## src/rtl/lc3_pkg.sv

```systemverilog
// Shared LC-3 datapath types: memory sequencer states and default word width.
package lc3_pkg;
    localparam int N = 16;

    typedef enum logic [1:0] {
        IDLE,
        ACCESS,
        WAIT_RDY,
        FINISH
    } mem_state_t;
endpackage

```

## src/rtl/mem_access_ctrl_if.sv

```systemverilog
// Request/response bundle between the datapath, the memory sequencer and the SRAM port.
interface mem_access_ctrl_if #(parameter int N = lc3_pkg::N);
    logic         req_valid;
    logic         req_write;
    logic [N-1:0] req_addr;
    logic [N-1:0] req_wdata;
    logic         req_ready;
    logic         mdr_load;
    logic [N-1:0] mdr_data;
    logic         done;
    logic         err;
    logic         mem_ce;
    logic         mem_we;
    logic [N-1:0] mem_addr;
    logic [N-1:0] mem_wdata;
    logic [N-1:0] mem_rdata;
    logic         mem_ready;

    modport master (
        output req_valid, req_write, req_addr, req_wdata, mem_rdata, mem_ready,
        input  req_ready, mdr_load, mdr_data, done, err, mem_ce, mem_we, mem_addr, mem_wdata
    );

    modport slave (
        input  req_valid, req_write, req_addr, req_wdata, mem_rdata, mem_ready,
        output req_ready, mdr_load, mdr_data, done, err, mem_ce, mem_we, mem_addr, mem_wdata
    );
endinterface

```

## src/rtl/register.sv

```systemverilog
// Generic load-enabled register with synchronous active-high reset.
// Latency: q follows d one cycle after load; no backpressure.
module register #(
    parameter int W = 16
) (
    input  logic         clk,
    input  logic         reset,
    input  logic         load,
    input  logic [W-1:0] d,
    output logic [W-1:0] q
);
    always_ff @(posedge clk) begin
        if (reset)
            q <= '0;
        else if (load)
            q <= d;
    end
endmodule

```

## src/rtl/mem_access_ctrl.sv

```systemverilog
// Sequences one LC-3 SRAM read/write from MAR/MDR, feeding MDR Load/Data_In on read completion.
// Latency: Done at WAIT_CYCLES+2 after acceptance with ready already high; aborts after TIMEOUT.
// Backpressure: req_ready only in IDLE; requests while busy are dropped, not queued.
module mem_access_ctrl #(
    parameter int N           = lc3_pkg::N,
    parameter int WAIT_CYCLES = 2,
    parameter int TIMEOUT     = 64
) (
    input  logic         clk,
    input  logic         reset,
    mem_access_ctrl_if.slave bus
);
    import lc3_pkg::*;

    localparam int CW = $clog2(TIMEOUT + 1);

    mem_state_t    state, next_state;
    logic [CW-1:0] cnt;
    logic          write_q;
    logic          accept, rdy_hit, tmo_hit;
    logic          req_ready_d, ce_d, we_d, done_d, load_d;

    assign accept  = (state == IDLE) && bus.req_valid;
    assign rdy_hit = (state == WAIT_RDY) && bus.mem_ready;
    // ready wins over a timeout landing on the same cycle
    assign tmo_hit = (state == WAIT_RDY) && !bus.mem_ready && (cnt == CW'(TIMEOUT - 1));

    always_comb begin
        next_state = state;
        case (state)
            IDLE:     if (bus.req_valid) next_state = ACCESS;
            ACCESS:   if (cnt == CW'(WAIT_CYCLES - 1)) next_state = WAIT_RDY;
            WAIT_RDY: if (rdy_hit || tmo_hit) next_state = FINISH;
            FINISH:   next_state = IDLE;
            default:  next_state = IDLE;
        endcase
    end

    // next-cycle values of the registered outputs
    always_comb begin
        req_ready_d = (next_state == IDLE);
        ce_d        = (next_state == ACCESS) || (next_state == WAIT_RDY);
        we_d        = ce_d && (accept ? bus.req_write : write_q);
        done_d      = (next_state == FINISH);
        load_d      = rdy_hit && !write_q;
    end

    always_ff @(posedge clk) begin
        if (reset) begin
            state         <= IDLE;
            cnt           <= '0;
            write_q       <= 1'b0;
            bus.req_ready <= 1'b1;
            bus.mem_ce    <= 1'b0;
            bus.mem_we    <= 1'b0;
            bus.done      <= 1'b0;
            bus.mdr_load  <= 1'b0;
            bus.mdr_data  <= '0;
            bus.err       <= 1'b0;
        end else begin
            state         <= next_state;
            bus.req_ready <= req_ready_d;
            bus.mem_ce    <= ce_d;
            bus.mem_we    <= we_d;
            bus.done      <= done_d;
            bus.mdr_load  <= load_d;
            if (accept) begin
                write_q <= bus.req_write;
                bus.err <= 1'b0;
            end else if (tmo_hit) begin
                bus.err <= 1'b1;
            end
            if (load_d)
                bus.mdr_data <= bus.mem_rdata;
            if (accept)
                cnt <= '0;
            else if (((state == ACCESS) || (state == WAIT_RDY)) && (cnt != CW'(TIMEOUT)))
                cnt <= cnt + 1'b1;
        end
    end

    register #(.W(N)) u_addr_reg (
        .clk   (clk),
        .reset (reset),
        .load  (accept),
        .d     (bus.req_addr),
        .q     (bus.mem_addr)
    );

    register #(.W(N)) u_wdata_reg (
        .clk   (clk),
        .reset (reset),
        .load  (accept),
        .d     (bus.req_wdata),
        .q     (bus.mem_wdata)
    );
endmodule
```

## src/flat_wrapper.sv

```systemverilog
// flat-port wrapper written by rule: the top's interface ports become plain ports
module mem_access_ctrl_flat import lc3_pkg::*;
#(
    parameter int N           = lc3_pkg::N,
    parameter int WAIT_CYCLES = 2,
    parameter int TIMEOUT     = 64
)
  (clk, reset, bus_req_valid, bus_req_write, bus_req_addr, bus_req_wdata, bus_mem_rdata, bus_mem_ready, bus_req_ready, bus_mdr_load, bus_mdr_data, bus_done, bus_err, bus_mem_ce, bus_mem_we, bus_mem_addr, bus_mem_wdata);
  mem_access_ctrl_if #(.N(N)) bus_i ();
  input  logic clk;
  input  logic reset;
  input wire logic [$bits(bus_i.req_valid)-1:0] bus_req_valid;
  input wire logic [$bits(bus_i.req_write)-1:0] bus_req_write;
  input wire logic [$bits(bus_i.req_addr)-1:0] bus_req_addr;
  input wire logic [$bits(bus_i.req_wdata)-1:0] bus_req_wdata;
  input wire logic [$bits(bus_i.mem_rdata)-1:0] bus_mem_rdata;
  input wire logic [$bits(bus_i.mem_ready)-1:0] bus_mem_ready;
  output wire logic [$bits(bus_i.req_ready)-1:0] bus_req_ready;
  output wire logic [$bits(bus_i.mdr_load)-1:0] bus_mdr_load;
  output wire logic [$bits(bus_i.mdr_data)-1:0] bus_mdr_data;
  output wire logic [$bits(bus_i.done)-1:0] bus_done;
  output wire logic [$bits(bus_i.err)-1:0] bus_err;
  output wire logic [$bits(bus_i.mem_ce)-1:0] bus_mem_ce;
  output wire logic [$bits(bus_i.mem_we)-1:0] bus_mem_we;
  output wire logic [$bits(bus_i.mem_addr)-1:0] bus_mem_addr;
  output wire logic [$bits(bus_i.mem_wdata)-1:0] bus_mem_wdata;
  assign bus_i.req_valid = bus_req_valid;
  assign bus_i.req_write = bus_req_write;
  assign bus_i.req_addr = bus_req_addr;
  assign bus_i.req_wdata = bus_req_wdata;
  assign bus_i.mem_rdata = bus_mem_rdata;
  assign bus_i.mem_ready = bus_mem_ready;
  assign bus_req_ready = bus_i.req_ready;
  assign bus_mdr_load = bus_i.mdr_load;
  assign bus_mdr_data = bus_i.mdr_data;
  assign bus_done = bus_i.done;
  assign bus_err = bus_i.err;
  assign bus_mem_ce = bus_i.mem_ce;
  assign bus_mem_we = bus_i.mem_we;
  assign bus_mem_addr = bus_i.mem_addr;
  assign bus_mem_wdata = bus_i.mem_wdata;
  mem_access_ctrl #(.N(N), .WAIT_CYCLES(WAIT_CYCLES), .TIMEOUT(TIMEOUT)) u_core (.clk(clk), .reset(reset), .bus(bus_i));
endmodule
```

## config.mk

```make
export PLATFORM = asap7
export DESIGN_NAME = mem_access_ctrl_flat
export DESIGN_NICKNAME = d
export VERILOG_FILES = /design/src/rtl/lc3_pkg.sv /design/src/rtl/mem_access_ctrl_if.sv /design/src/rtl/register.sv /design/src/rtl/mem_access_ctrl.sv /design/src/flat_wrapper.sv
export SDC_FILE = /design/constraint.sdc
export NUM_CORES = 1
export LEC_CHECK = 0
export ABC_AREA = 1
export ABC_CLOCK_PERIOD_IN_PS = 680
export BUFFER_PORTS_ARGS = -buffer_cell BUFx2_ASAP7_75t_R
export CORE_ASPECT_RATIO = 0.6
export CORE_UTILIZATION = 43
export CORNER = WC
export CTS_BUF_LIST = BUFx16f_ASAP7_75t_R
export CTS_CLUSTER_SIZE = 24
export DETAILED_ROUTE_END_ITERATION = 10
export PLACE_DENSITY = 0.66
export SLEW_MARGIN = 0
export SYNTH_ARGS = -nofsm -noshare
export SYNTH_HDL_FRONTEND = slang
export SYNTH_SLANG_ARGS = --single-unit
```

## constraint.sdc

```tcl
# times in ps, capacitances in fF
create_clock -name clk -period 680 [get_ports clk]
set_clock_uncertainty 5 [all_clocks]
set_input_delay 204 -clock clk [delete_from_list [all_inputs] [get_ports clk]]
set_output_delay 204 -clock clk [all_outputs]
set_load 0.5 [all_outputs]
```

=== Yosys cells after proc, flatten, opt, wreduce, memory -nomap -nowiden ===
Cells that the tools add are included.

* Add/subtract/negate cells: 1
* Equal/unequal tests: 9
* Mux-type cells: 5
* Reduce and logical (&&, ||, !) cells: 15

{| class="wikitable"
|+ Operators with widths
! kind !! count
|-
| 2-bit == test, second input constant || 4
|-
| 2-bit one-hot mux with 4 select lines || 1
|-
| 7-bit by 1-bit adder with 7-bit output, second input constant || 1
|-
| 7-bit by 1-bit == test with 1-bit output, second input constant || 1
|-
| 7-bit by 6-bit == test with 1-bit output, second input constant || 1
|-
| 1-bit logical AND || 7
|-
| 7-bit != test, second input constant || 1
|-
| 2-bit two-way mux || 3
|-
| 2-bit by 1-bit == test with 1-bit output, second input constant || 2
|-
| 2-bit zero test || 2
|-
| 1-bit logical OR || 3
|-
| 1-bit zero test || 2
|-
| 2-bit OR reduction || 1
|-
| 1-bit two-way mux || 1
|}

* Register bits: 64
* Input bits: 53
* Output and inout port bits: 54
* Logic and storage cells: 42

=== Longest topological paths before layout ===
Gate-level depths: netlist of run 1.

* Word-level depth: 9
* Gate-level depth with buffers: 6
* Gate-level depth less buffers: 6

=== By module ===
From an unflattened synthesis of run 1, not the netlist that was laid out.

* Cell total of the unflattened synthesis: 346
* Area, all modules: 44.819 um^2

{| class="wikitable"
|+ By module, submodules not included
! module !! instances !! cells each !! area each (um^2) !! sequential area each (um^2)
|-
| mem_access_ctrl || 1 || 174 || 22.774 || 9.331
|-
| register || 2 || 86 || 11.022 || 4.666
|}

=== Least setup slack after synthesis of run 1 ===
No wires, ideal clock.

* Kind: input-to-reg
* From: input port reset
* To: register u_core.u_wdata_reg.q[10]
* Arrival: 388.0 ps
* Required time: 646.7 ps
* Setup slack: 258.7 ps
* Stages on the path: 5
* Cell sequence: BUFx3 -> INVx1 -> BUFx3 -> OA21x2 -> OA21x2

{| class="wikitable"
|+ RTL lines
! item !! line !! text
|-
| start, declared || flat_wrapper.sv:11 || <nowiki>input logic reset;</nowiki>
|-
| end signal, assigned || register.sv:14 || <nowiki>q <= '0;</nowiki>
|-
| end signal, assigned || register.sv:16 || <nowiki>q <= d;</nowiki>
|-
| end, declared || register.sv:10 || <nowiki>output logic [W-1:0] q</nowiki>
|}

=== Worst setup path after layout of run 1 ===
* From: input port bus_req_valid
* To: register u_core.u_addr_reg.q[2]

* Cells in the longest elaborated chain, start to end: 1

{| class="wikitable"
|+ Ends and longest elaborated chain
! item !! line !! text
|-
| start, declared || flat_wrapper.sv:12 || <nowiki>input wire logic [$bits(bus_i.req_valid)-1:0] bus_req_valid;</nowiki>
|-
| 1-bit logical AND || mem_access_ctrl.sv:23 || <nowiki>assign accept = (state == IDLE) && bus.req_valid;</nowiki>
|-
| end signal, assigned || register.sv:14 ||
|-
| end signal, assigned || register.sv:16 ||
|-
| end, declared || register.sv:10 ||
|}

Every way passes these cells.
A chain may end at the register's enable or synchronous reset.

==> results of run 1 <==
==> worst paths after layout <==
check | depth (start not counted) | startpoint | endpoint | slack, ps
worst min-delay path | 2 | u_core.u_addr_reg.q[8] | u_core.u_addr_reg.q[8] | 96
worst min register to register | 2 | u_core.u_addr_reg.q[8] | u_core.u_addr_reg.q[8] | 96
worst max-delay path | 5 | bus_req_valid | u_core.u_addr_reg.q[2] | 233
worst max register to register | 4 | u_core.state[0] | u_core.u_addr_reg.q[2] | 259
==> cell families (layout without fill, tap and decap cells) <==
family                    count (synthesis)  after routing  share of synthesized area
buffers and inverters                    82            190                      0.109
xor gates and xnor gates                  2              2                    0.00827
and+or+nand+nor                          46             46                      0.119
AOI/OAI and AO/OA                       116            116                      0.303
DFF                                      64             64                      0.460
==> tightest hold or removal path, cell delays in order (launching register included) <==
cell and delay, ps:
DFFHQNx1_ASAP7_75t_R 69, INVx1_ASAP7_75t_R 15, OA21x2_ASAP7_75t_R 36
==> sequential cells by signal (all words and copies together) (netlist names) <==
signal	count
u_core.u_addr_reg.q	16
u_core.bus.mdr_load	1
u_core.bus.mdr_data	16
u_core.state	2
u_core.u_wdata_reg.q	16
u_core.cnt	7
u_core.bus.req_ready	1
u_core.bus.done	1
u_core.write_q	1
u_core.bus.mem_ce	1
u_core.bus.mem_we	1
u_core.bus.err	1
==> cells in the final DEF, fill, tap and decap left out, drive strengths merged <==
cell type / Yosys / layout
BUF: 16 / 118
OA21: 81 / 81
INV: 66 / 72
DFFHQN: 64 / 64
AOI21: 26 / 26
NOR2: 15 / 15
NAND2: 14 / 14
AND2: 8 / 8
AO21: 5 / 5
AND3: 4 / 4
OAI21: 3 / 3
NAND3: 3 / 3
OR2: 2 / 2
XNOR2: 1 / 1
AOI211: 1 / 1
XOR2: 1 / 1
==> power groups by stage <==
| stage | combinational (mW) | clock, mW | sequential (mW) |
|---|---|---|---|
| 6_report | 0.0313 | 0.121 | 0.0981 |
| 5_1_grt | 0.0332 | 0.125 | 0.0983 |
| 4_1_cts | 0.0316 | 0.122 | 0.0982 |
| 3_5_place_dp | 0.0315 | 0 | 0.100 |
| 3_3_place_gp | 0.0314 | 0 | 0.100 |
| 2_1_floorplan | 0.0211 | 0 | 0.0999 |
==> final cells by class <==
type	count	area share
multi-input cells	164	0.335
well taps	54	0.0302
flip-flops and latches	64	0.358
clock inverters	6	0.00756
clock buffers	10	0.0616
inverters	66	0.0565
repair buffers	108	0.151
==> through the flow <==
stage,setup WS (ps),std cells
2_1_floorplan,259,310
6_report,233,472
3_5_place_dp,167,456
5_1_grt,224,472
3_3_place_gp,169,456
4_1_cts,238,472
==> per-layer routing <==
layer	track usage	routed length, um	vias up	part of all wire
M3	0.103	281	186	0.36
M4	0.0564	118	65	0.15
M7	0	0	-	0
M5	0.0344	44	0	0.056
M1	-	-	1179	-
M2	0.167	340	1400	0.43
M6	0	0	0	0
==> impl.org, run 1 <==
** Yosys
- Most used standard cell by instance count after synthesis :: OA21x2_ASAP7_75t_R
- Cell types with the highest counts after synthesis :: 81 x OA21x2_ASAP7_75t_R, 64 x DFFHQNx1_ASAP7_75t_R, 63 x INVx1_ASAP7_75t_R
- Yosys top cell area share :: 0.460
- Post-synthesis sequential area ratio :: 0.460
- Averaged over all synthesized cells, the footprint is 0.131 sq um.
- In this run, synthesis produced a sequential element count of 64.
- The most used flip-flop cell after synthesis is DFFHQNx1_ASAP7_75t_R.
- Synthesis produced a netlist whose cell count is 310.
- Most area-consuming cells after synthesis :: DFFHQNx1_ASAP7_75t_R 46%, OA21x2_ASAP7_75t_R 20%, AOI21x1_ASAP7_75t_R 7.5%
- The number of different library cells used by synthesis comes to 26.
- Synth Net Count :: 363
- DFFHQNx1_ASAP7_75t_R takes more of the synthesized area than any other cell.
- Share of synthesized registers carrying an async set or reset :: 0
- Mapped Area :: 40.5 sq um
- Synth warn :: 1

** Cells and area
- Of the cells placed in the final design, the portion with a size suffix greater than 1 is 0.538.
- At the end of the flow the core is filled with cells to 0.573.
- Area Overhead vs Synth :: 28.5%
- Final design area excluding fillers :: 52.1 sq um
- Multi-input gate area :: 17.4 sq um
- Layout fillers :: 490
- NumNets Final :: 466
- Area occupied by registers :: 18.7 sq um
- The repair_antennas step left the layout with diodes totalling 0.

** Setup path
- On the worst path, the slowest cell contributes a delay of 104 ps.
- The kind of cell with the highest combined delay along the critical path is buffers and inverters.
- STA classifies the critical path startpoint as an input port.
- Largest fanout on the critical path :: 30
- Required time of the critical path :: 715 ps
- Crit path max-delay cell type :: BUFx2_ASAP7_75t_R
- The worst setup path is of the in2reg kind.
- The worst setup path is captured at a flip-flop.
- For the worst setup path, the data arrival time is 481 ps.
- Count of buffer and inverter cells on the critical path :: 2
- Cells along the critical path :: BUFx2 > NAND3x2 > BUFx2 > OA21x2 > OA21x2

** CTS
- Clock buffer depth :: 2
- Worst skew pair latency :: 64 ps
- Post-CTS repair timing setup buffer count :: 0
- Post-CTS sizing :: 0
- TritonCTS created 9 clock buffers.
- CTS tree :: done
- In this run the number of H-tree levels came out at 3.
- Buffers inserted to repair hold after CTS numbered 0.
- Clock-pin slew was measured on the worst setup and hold paths at 15 ps.
- CTS Root Buffer Type :: BUFx16f_ASAP7_75t_R
- Clock tree synthesis found a total of 64 sinks.

** Route
- After detailed routing, the number of vias per cell comes to 6.00.
- Across all layers, the routed design uses 2830 vias.
- Wires add up to 784 um.
- The count of nets left with antenna violations once routing finished came out at 0.
- Violation count after the first detailed-route iteration :: 60
- Post-detailed-route DRC marker count :: 0
- The first detailed-routing pass ran for 3 iterations.
- After detailed routing, the average wire length per cell comes to 1.66 um.

** Placed design
- Sum of net half-perimeters after detailed placement :: 593 um
- Number of port buffers :: 106
- Routability-driven placement finished with a final weighted congestion of 0.534.
- Area of placed instances :: 48.5 sq um

** Run status
- The flow ran to the end, and the final reports show no timing, DRC or antenna violations.

** Pwr
- Switching share of power :: 0.224
- Lkg Pwr :: 708 nW
- PD cells :: 4800 mW/mm^2
- The analysis attributes to net switching a power of 0.0559 mW.
- The completed layout was analyzed and its total power is 0.250 mW.
- Clk pwr share :: 0.483
- Across the VDD grid, the largest voltage drop is 2.44 mV.
- Internal power of the cells :: 0.194 mW
- Combinational share of power :: 0.125
- Sequential group share of total power :: 0.392

** STA
- Transition time of the tightest slew-check pin :: 222 ps
- Hold is met by 95.6 ps.
- Max-slew violations :: 0
- Setup violations remaining at the end of the flow were counted as 0.
- Min Tclk post-route :: 447 ps
- Of the available clock period, the critical path in the final layout requires 0.657.
- Maximum clock frequency :: 2240 MHz
- Final TNS setup :: 0 ps
- RSZ-0062 raised after global routing :: false
- Worst slew margin relative to its limit :: 0.306
- The count of endpoints failing hold in the final timing report was 0.

** Floorplan
- Die width :: 14.5 um
- The total area inside the core boundary comes to 90.9 sq um.
- After floorplanning, the core was divided into 27 placement rows.
- Area enclosed by the die boundary :: 138 sq um
- Die outline height :: 9.52 um
- Initial Utilization :: 0.446
- IO Count :: 107

** GRT
- The total overflow left after global routing is 0.
- Entering global routing, the biggest net connects 36 pins.
- The via count of the first global-routing pass is 2684.
- The first global-routing pass estimated 1240 um of wire.
- In the global route stage, overall resource usage came out at 0.0723.

** Job
- Max-cap violations in this run came to 0.

** Worst hold path
- The min-delay analysis places its worst path in the category reg2reg.
(Power assumes the default switching activity.)
==> inputs of run 2 (changes only) <==
--- a/config.mk
+++ b/config.mk
@@ -6,7 +6,7 @@
 export NUM_CORES = 1
 export LEC_CHECK = 0
 export ABC_AREA = 1
-export ABC_CLOCK_PERIOD_IN_PS = 680
+export ABC_CLOCK_PERIOD_IN_PS = 450
 export BUFFER_PORTS_ARGS = -buffer_cell BUFx2_ASAP7_75t_R
 export CORE_ASPECT_RATIO = 0.6
 export CORE_UTILIZATION = 43
==> constraint.sdc (replaced) <==
# times in ps, capacitances in fF
create_clock -name clk -period 450 [get_ports clk]
set_clock_uncertainty 5 [all_clocks]
set_input_delay 135 -clock clk [delete_from_list [all_inputs] [get_ports clk]]
set_output_delay 135 -clock clk [all_outputs]
set_load 0.5 [all_outputs]
==> run 2 against run 1 <==
Via count is 1.2% higher. Critical path depth down 1. Cell area rose by 1.3%. Global-route usage grew 0.37 points. Sequential power grew 51%. Sequential cell count unchanged. Register-to-register slack got worse by 180 ps. Sequential share of layout area fell by 0.46 points. Total power is 55% higher. Critical endpoint unchanged.
==> impl.org, run 2 (synthesis results as in run 1) <==
** Floorplan
- The floorplan step defined a die boundary enclosing 138 sq um.
- Pin placement for this block handled 107 I/O pins.
- Die width :: 14.5 um
- The core region is 90.9 sq um.
- The die is 9.52 um tall.
- Number of cell rows :: 27
- Initial Utilization :: 0.446

** Placed design
- Weighted congestion reported at the end of routability-driven placement :: 0.543
- Summed over all nets, the half-perimeter wirelength after detailed placement is 597 um.
- Area of placed instances :: 48.9 sq um
- Port buffering added 106 buffers.

** Route
- The first routing iteration left 76 violations.
- After detailed routing, the number of remaining DRC violations is 0.
- The count of nets left with antenna violations once routing finished came out at 0.
- The first detailed-routing pass ran for 4 iterations.
- Ratio of routed vias to standard cells :: 6.01
- Total wirelength of the detailed-routed design :: 806 um
- After detailed routing, the average wire length per cell comes to 1.69 um.
- Detailed-route via count :: 2863

** Setup path
- Data on the critical path is required at its endpoint by 487 ps.
- Along the worst path, the maximum fanout reaches 17.
- Capturing point of the worst reg2reg path :: u_core.u_addr_reg.q[2]
- The worst setup path is captured at a flip-flop.
- Reg2reg start :: u_core.state[0]
- Kind of critical path :: reg2reg
- The worst setup path is launched from a flip-flop.
- For the worst flop-to-flop path, the logic depth is 4.
- Setup slack, reg-to-reg :: 82 ps
- Data arrival time of the critical path :: 406 ps

** Worst hold path
- Count of cells along the worst hold path :: 2
- Hold Crit Class :: reg2reg
- The startpoint identified for the worst hold timing path is u_core.u_wdata_reg.q[13].
- End point of the worst hold path :: u_core.u_wdata_reg.q[13]

** Pwr
- Dividing total power by cell area gives a power density of 7370 mW/mm^2.
- After layout, the design draws a total of 0.389 mW.
- Across the VDD grid, the largest voltage drop is 2.90 mV.
- Summed over all cells, the static leakage comes to 724 nW.

** Cells and area
- Share of layout cells above drive strength 1 :: 0.543
- The largest registers in the layout are u_core.bus.mdr_data x16, u_core.u_addr_reg.q x16, u_core.u_wdata_reg.q x16.
- Once layout is done, the placed cells without fillers occupy 52.8 sq um.
- Relative to the synthesized area, the layout overhead comes to 30.2%.
- The library cells used most frequently in the layout, excluding fill and tap cells, are 107 x BUFx2_ASAP7_75t_R, 81 x OA21x2_ASAP7_75t_R, 64 x DFFHQNx1_ASAP7_75t_R.
- Leaving out fill and tap cells, the most frequent cell in the layout is BUFx2_ASAP7_75t_R.
- Antenna fix cells :: 0
- For this run, the post-layout net count is 470.
- Final Util :: 0.580

** STA
- Number of failing hold endpoints at the final stage :: 0
- In this run the tightest slew margin relative to its limit is 0.555.
- Number of endpoints failing setup at the final stage :: 0
- For the finished layout, the period the worst path requires is 368 ps.
- Maximum clock frequency :: 2720 MHz
- Transition time of the tightest slew-check pin :: 142 ps
- Max-slew violations :: 0
- Adding up every negative setup slack in the final design gives 0 ps.
- Final worst path period share :: 0.818
- RSZ-0062 raised after global routing :: false

** GRT
- Largest net degree at the start of global routing :: 34
- Wire length of the first global-routing pass :: 1310 um
- Grt total ovfl :: 0
- Via count of the first global-routing pass :: 2691
- In the global route stage, overall resource usage came out at 0.0760.

** Job
- Across the run, the number of max-cap violations was 0.

** CTS
- Once the clock tree was built, the setup fixing pass inserted 0 buffers.
- No sink is reached through more buffers than the 2 on the longest clock path.
- Post-cts hold buffer count :: 0
- CTS tree :: done
- Post-CTS clock slew at the launch and capture registers of the worst setup and hold paths :: 15 ps
- TritonCTS created 9 clock buffers.
- Number of clock sinks seen by CTS :: 64
- Clock tree synthesis selected as its root buffer the cell BUFx16f_ASAP7_75t_R.
- The clock tree synthesis step divided the H-tree into 3 levels.
- Post-CTS sizing :: 0
- The later pin in the worst-skew pair is clocked with a latency of 64 ps.

** Run status
- Outcome :: finished clean
[run 2: cell types whose count changed in the layout (fill, tap and decap cells not counted)]
cell | previous run | this run
BUFx6f_ASAP7_75t_R | 0 | 1
BUFx16f_ASAP7_75t_R | 10 | 11
INVx5_ASAP7_75t_R | 1 | 0
BUFx2_ASAP7_75t_R | 108 | 107
BUFx5_ASAP7_75t_R | 0 | 1
BUFx3_ASAP7_75t_R | 0 | 3
[run 2: per-stage QoR]
| stage | hold WS (ps) | setup WS (ps) | cells |
|---|---|---|---|
| after global placement | 95.3 | 56.7 | 460 |
| after CTS | 95.9 | 84.4 | 476 |
| final | 96.2 | 81.8 | 476 |
| after global routing | 97.7 | 66.5 | 476 |
| after floorplan | 94.1 | 97.7 | 310 |
| after detailed placement | 95.3 | 53.3 | 460 |
[run 2: routing by layer]
metal / vias to the layer above / track usage / routed length, um
M1: 1186 / - / -
M2: 1452 / 0.186 / 362
M3: 162 / 0.106 / 289
M4: 63 / 0.0532 / 109
M5: 0 / 0.0347 / 45
M6: 0 / 0 / 0
M7: - / 0 / 0
[run 2: worst max-delay path, stage by stage, from the launching register on]
cell	delay, ps
DFFHQNx1_ASAP7_75t_R	116
NAND3x2_ASAP7_75t_R	64
BUFx2_ASAP7_75t_R	76
OA21x2_ASAP7_75t_R	51
OA21x2_ASAP7_75t_R	32
[run 2: worst max-delay path by stage]
stage / slack (ps) / to / depth (start not counted) / startpoint
final: 82 / u_core.u_addr_reg.q[2] / 4 / u_core.state[0]
after global placement: 57 / u_core.u_addr_reg.q[10] / 5 / bus_req_valid
after CTS: 84 / u_core.u_wdata_reg.q[4] / 4 / u_core.state[0]
after detailed placement: 53 / u_core.u_addr_reg.q[9] / 5 / bus_req_valid
after global routing: 67 / u_core.u_addr_reg.q[6] / 4 / u_core.state[0]
after floorplan: 98 / u_core.u_wdata_reg.q[10] / 5 / reset
[run 2: area by class of cell]
type                    count  area, sq um
inverters                  66         2.95
clock buffers              11         3.53
multi-input cells         164         17.4
well taps                  54         1.57
fillers                   484         38.2
flip-flops and latches     64         18.7
repair buffers            112         8.33
clock inverters             5        0.292
[run 2: report_power, final]
group	internal [mW]	switching [mW]
combinational	0.0260	0.0212
clock	0.133	0.0602
sequential	0.145	0.00342
total	0.303	0.0848
==> inputs of run 3 (changes only) <==
--- a/config.mk
+++ b/config.mk
@@ -6,7 +6,7 @@
 export NUM_CORES = 1
 export LEC_CHECK = 0
 export ABC_AREA = 1
-export ABC_CLOCK_PERIOD_IN_PS = 450
+export ABC_CLOCK_PERIOD_IN_PS = 360
 export BUFFER_PORTS_ARGS = -buffer_cell BUFx2_ASAP7_75t_R
 export CORE_ASPECT_RATIO = 0.6
 export CORE_UTILIZATION = 43
==> constraint.sdc (replaced) <==
# times in ps, capacitances in fF
create_clock -name clk -period 360 [get_ports clk]
set_clock_uncertainty 5 [all_clocks]
set_input_delay 108 -clock clk [delete_from_list [all_inputs] [get_ports clk]]
set_output_delay 108 -clock clk [all_outputs]
set_load 0.5 [all_outputs]
==> run 3 against run 2 <==
First-iteration DRC count up 1.3%. Register-to-register slack worse by 71 ps. Via count up 1.2%. Sequential share of layout area down 0.32 points. Highest routed layer unchanged. Cell area up 0.99%. Die area unchanged. Count of clock-buffer cells in the layout down 1. Non-clock buffer count up 8. Largest power group unchanged. Hold slack worse by 20 ps. Utilization up 0.58 points.
==> impl.org, run 3 (synthesis results as in run 1) <==
** Setup path
- In this run the worst path has a maximum fanout of 32.
- Required time of the critical path :: 399 ps
- Count of buffer and inverter cells on the critical path :: 1
- The startpoint identified for the worst register-to-register timing path is u_core.state[0].
- The kind of cell with the highest combined delay along the critical path is flip-flops.
- Data arrival time of the critical path :: 388 ps
- Largest stage delay on the critical path :: 118 ps
- The slowest stage of the critical path belongs to the cell DFFHQNx2_ASAP7_75t_R.
- Type of element capturing the critical path :: flip-flop
- Capturing point of the worst reg2reg path :: u_core.u_addr_reg.q[7]
- The worst setup path is of the reg2reg kind.
- Worst path most repeated cell :: OA21x2_ASAP7_75t_R
- The critical path goes through NAND3x2 > BUFx6f > OA21x2 > OA21x2.
- The worst register-to-register path has a depth of 4.
- The worst setup path is launched from a flip-flop.
- Setup slack, reg-to-reg :: 11 ps

** Floorplan
- Die width :: 14.5 um
- The floorplan step defined a core boundary enclosing 90.9 sq um.
- Area enclosed by the die boundary :: 138 sq um
- 107 I/O pins were placed.
- Initial Utilization :: 0.446
- Number of cell rows :: 27
- Die outline height :: 9.52 um

** STA
- Summed over all failing endpoints, the final setup total negative slack is 0 ps.
- For the pin with the worst max-slew slack, the measured transition is 123 ps.
- Min Tclk post-route :: 349 ps
- Maximum clock frequency :: 2870 MHz
- In this run the tightest slew margin relative to its limit is 0.615.
- Dividing the final minimum period by the clock period gives 0.969.
- Number of failing hold endpoints at the final stage :: 0
- Setup violations remaining at the end of the flow were counted as 0.
- Final hold analysis gives a worst-case slack of 76.4 ps.
- The max-slew violation total from the final report was 0.
- RSZ-0062 raised after global routing :: false

** CTS
- The clock drives 64 sinks.
- Post-CTS clock slew at the launch and capture registers of the worst setup and hold paths :: 15 ps
- Post-CTS timing repair inserted 0 buffers for setup.
- Worst skew pair latency :: 64 ps
- TritonCTS built the clock tree.
- In this run the deepest clock path goes through 2 buffers.
- Level count of the clock H-tree :: 3
- CTS Root Buffer Type :: BUFx16f_ASAP7_75t_R
- In this run, CTS created clock tree buffers numbering 9.

** Placed design
- Sum of net half-perimeters after detailed placement :: 610 um
- Weighted congestion reported at the end of routability-driven placement :: 0.527
- The count of buffers added on input and output ports is 106.

** GRT
- All-Layer GR Usage :: 0.0725
- M3 global-route usage :: 0.104
- Largest net degree at the start of global routing :: 33
- M4 Usage GRT :: 0.0532
- M2 track demand over resource in global routing :: 0.169
- The first global-routing pass estimated 1240 um of wire.
- The via count of the first global-routing pass came to 2705.
- For this run the aggregate overflow at the end of global routing stands at 0.
- M2 is the most crowded layer.

** Route
- For this block, the initial DRC count from the detailed router was 77.
- Detailed-route via count :: 2896
- For this block, the routed nets add up to 787 um of wire.
- Once detail routing completed, the nets flagged for antenna violations numbered 0.
- Dividing the detail-routed via count by the number of cells gives 5.98.
- For this run, design rule violations remaining after detail routing come to 0.
- The pre-antenna-repair detailed-routing pass consisted of 2 iterations.
- Detail-routed net length per standard cell :: 1.63 um

** Run status
- The flow ran to the end, and the final reports show no timing, DRC or antenna violations.

** Cells and area
- Relative to the synthesized area, the layout overhead comes to 31.5%.
- NumNets Final :: 478
- Most common cell after layout, fill and taps aside :: BUFx2_ASAP7_75t_R
- Largest registers :: u_core.bus.mdr_data x16, u_core.u_addr_reg.q x16, u_core.u_wdata_reg.q x16
- Of the cells placed in the final design, the portion with a size suffix greater than 1 is 0.553.
- Antenna fix cells :: 0
- The library cells used most frequently in the layout, excluding fill and tap cells, are 114 x BUFx2_ASAP7_75t_R, 81 x OA21x2_ASAP7_75t_R, 63 x INVx1_ASAP7_75t_R, 63 x DFFHQNx1_ASAP7_75t_R, 26 x AOI21x1_ASAP7_75t_R.

** Job
- The tool flagged a number of max-cap violations equal to 0.

** Worst hold path
- Hold Crit Class :: in2reg
- End point of the worst hold path :: u_core.bus.mdr_data[2]
- In this run the most critical hold path is launched from bus_mem_rdata[2].
- Count of cells along the worst hold path :: 2

** Pwr
- Dividing total power by cell area gives a power density of 8910 mW/mm^2.
- For this design the static power due to leakage is 733 nW.
- Peak supply drop :: 3.66 mV
==> run 3: changes by cell type in the layout (fill, tap and decap cells not counted) <==
cell,change
BUFx2_ASAP7_75t_R,+7
BUFx3_ASAP7_75t_R,-1
DFFHQNx2_ASAP7_75t_R,+1
INVx5_ASAP7_75t_R,+1
BUFx16f_ASAP7_75t_R,-1
INVx3_ASAP7_75t_R,+1
DFFHQNx1_ASAP7_75t_R,-1
BUFx6f_ASAP7_75t_R,+2
INVx2_ASAP7_75t_R,-1
==> run 3: metal layers <==
metal	wire, um	vias up
M2	346	1450
M4	109	64
M6	0	0
M5	49	0
M3	281	179
M7	0	-
M1	-	1203
==> run 3: metrics by stage <==
| step | util | power, mW | setup slack [ps] | instance area (sq um) | std cells |
|---|---|---|---|---|---|
| floorplan | - | 0.228 | 22.0 | 40.5 | 310 |
| global placement | 0.546 | 0.250 | 11.0 | 49.7 | 468 |
| detailed placement | 0.546 | 0.250 | 9.54 | 49.7 | 468 |
| CTS | 0.586 | 0.478 | 12.6 | 53.3 | 484 |
| global route | 0.586 | 0.486 | 0.754 | 53.3 | 484 |
| finish | 0.586 | 0.475 | 11.1 | 53.3 | 484 |
==> run 3: worst max-delay path by stage <==
stage                    start                      end  slack, ps  cells past startpoint
2_1_floorplan  u_core.state[0]  u_core.u_addr_reg.q[12]         22                      4
3_3_place_gp   u_core.state[0]   u_core.u_addr_reg.q[4]         11                      4
3_5_place_dp   u_core.state[0]   u_core.u_addr_reg.q[7]         10                      4
4_1_cts        u_core.state[0]   u_core.u_addr_reg.q[3]         13                      4
5_1_grt        u_core.state[0]   u_core.u_addr_reg.q[7]        0.8                      4
6_report       u_core.state[0]   u_core.u_addr_reg.q[7]         11                      4
==> run 3: worst reg2reg max path, delay by kind of cell (launching register included) <==
| kind | cells | stage delay [ps] |
|---|---|---|
| flip-flops | 1 | 118 |
| AO/OA/AOI/OAI | 2 | 91 |
| AND/OR/NAND/NOR | 1 | 60 |
| buffers and inverters | 1 | 56 |
==> run 3: what timing repair did <==
action,in CTS,in global routing
hold buffers,0,0
resized for setup,0,1
endpoints found under the setup margin,0,24
==> run 3: cell type report <==
type | count | area [sq um]
Sequential cell | 64 | 18.7
Clock buffer | 10 | 3.21
Tap cell | 54 | 1.57
Clock inverter | 6 | 0.408
Fill cell | 472 | 37.6
Inverter | 66 | 2.95
Multi-Input combinational cell | 164 | 17.4
Timing Repair Buffer | 120 | 9.04
==> run 3: report_power, final <==
| part | leakage (nW) | switching, mW | internal, mW |
|---|---|---|---|
| registers | 173 | 0.00421 | 0.181 |
| clock network | 76.4 | 0.0756 | 0.153 |
| logic | 484 | 0.0266 | 0.0337 |
| total | 733 | 0.106 | 0.368 |
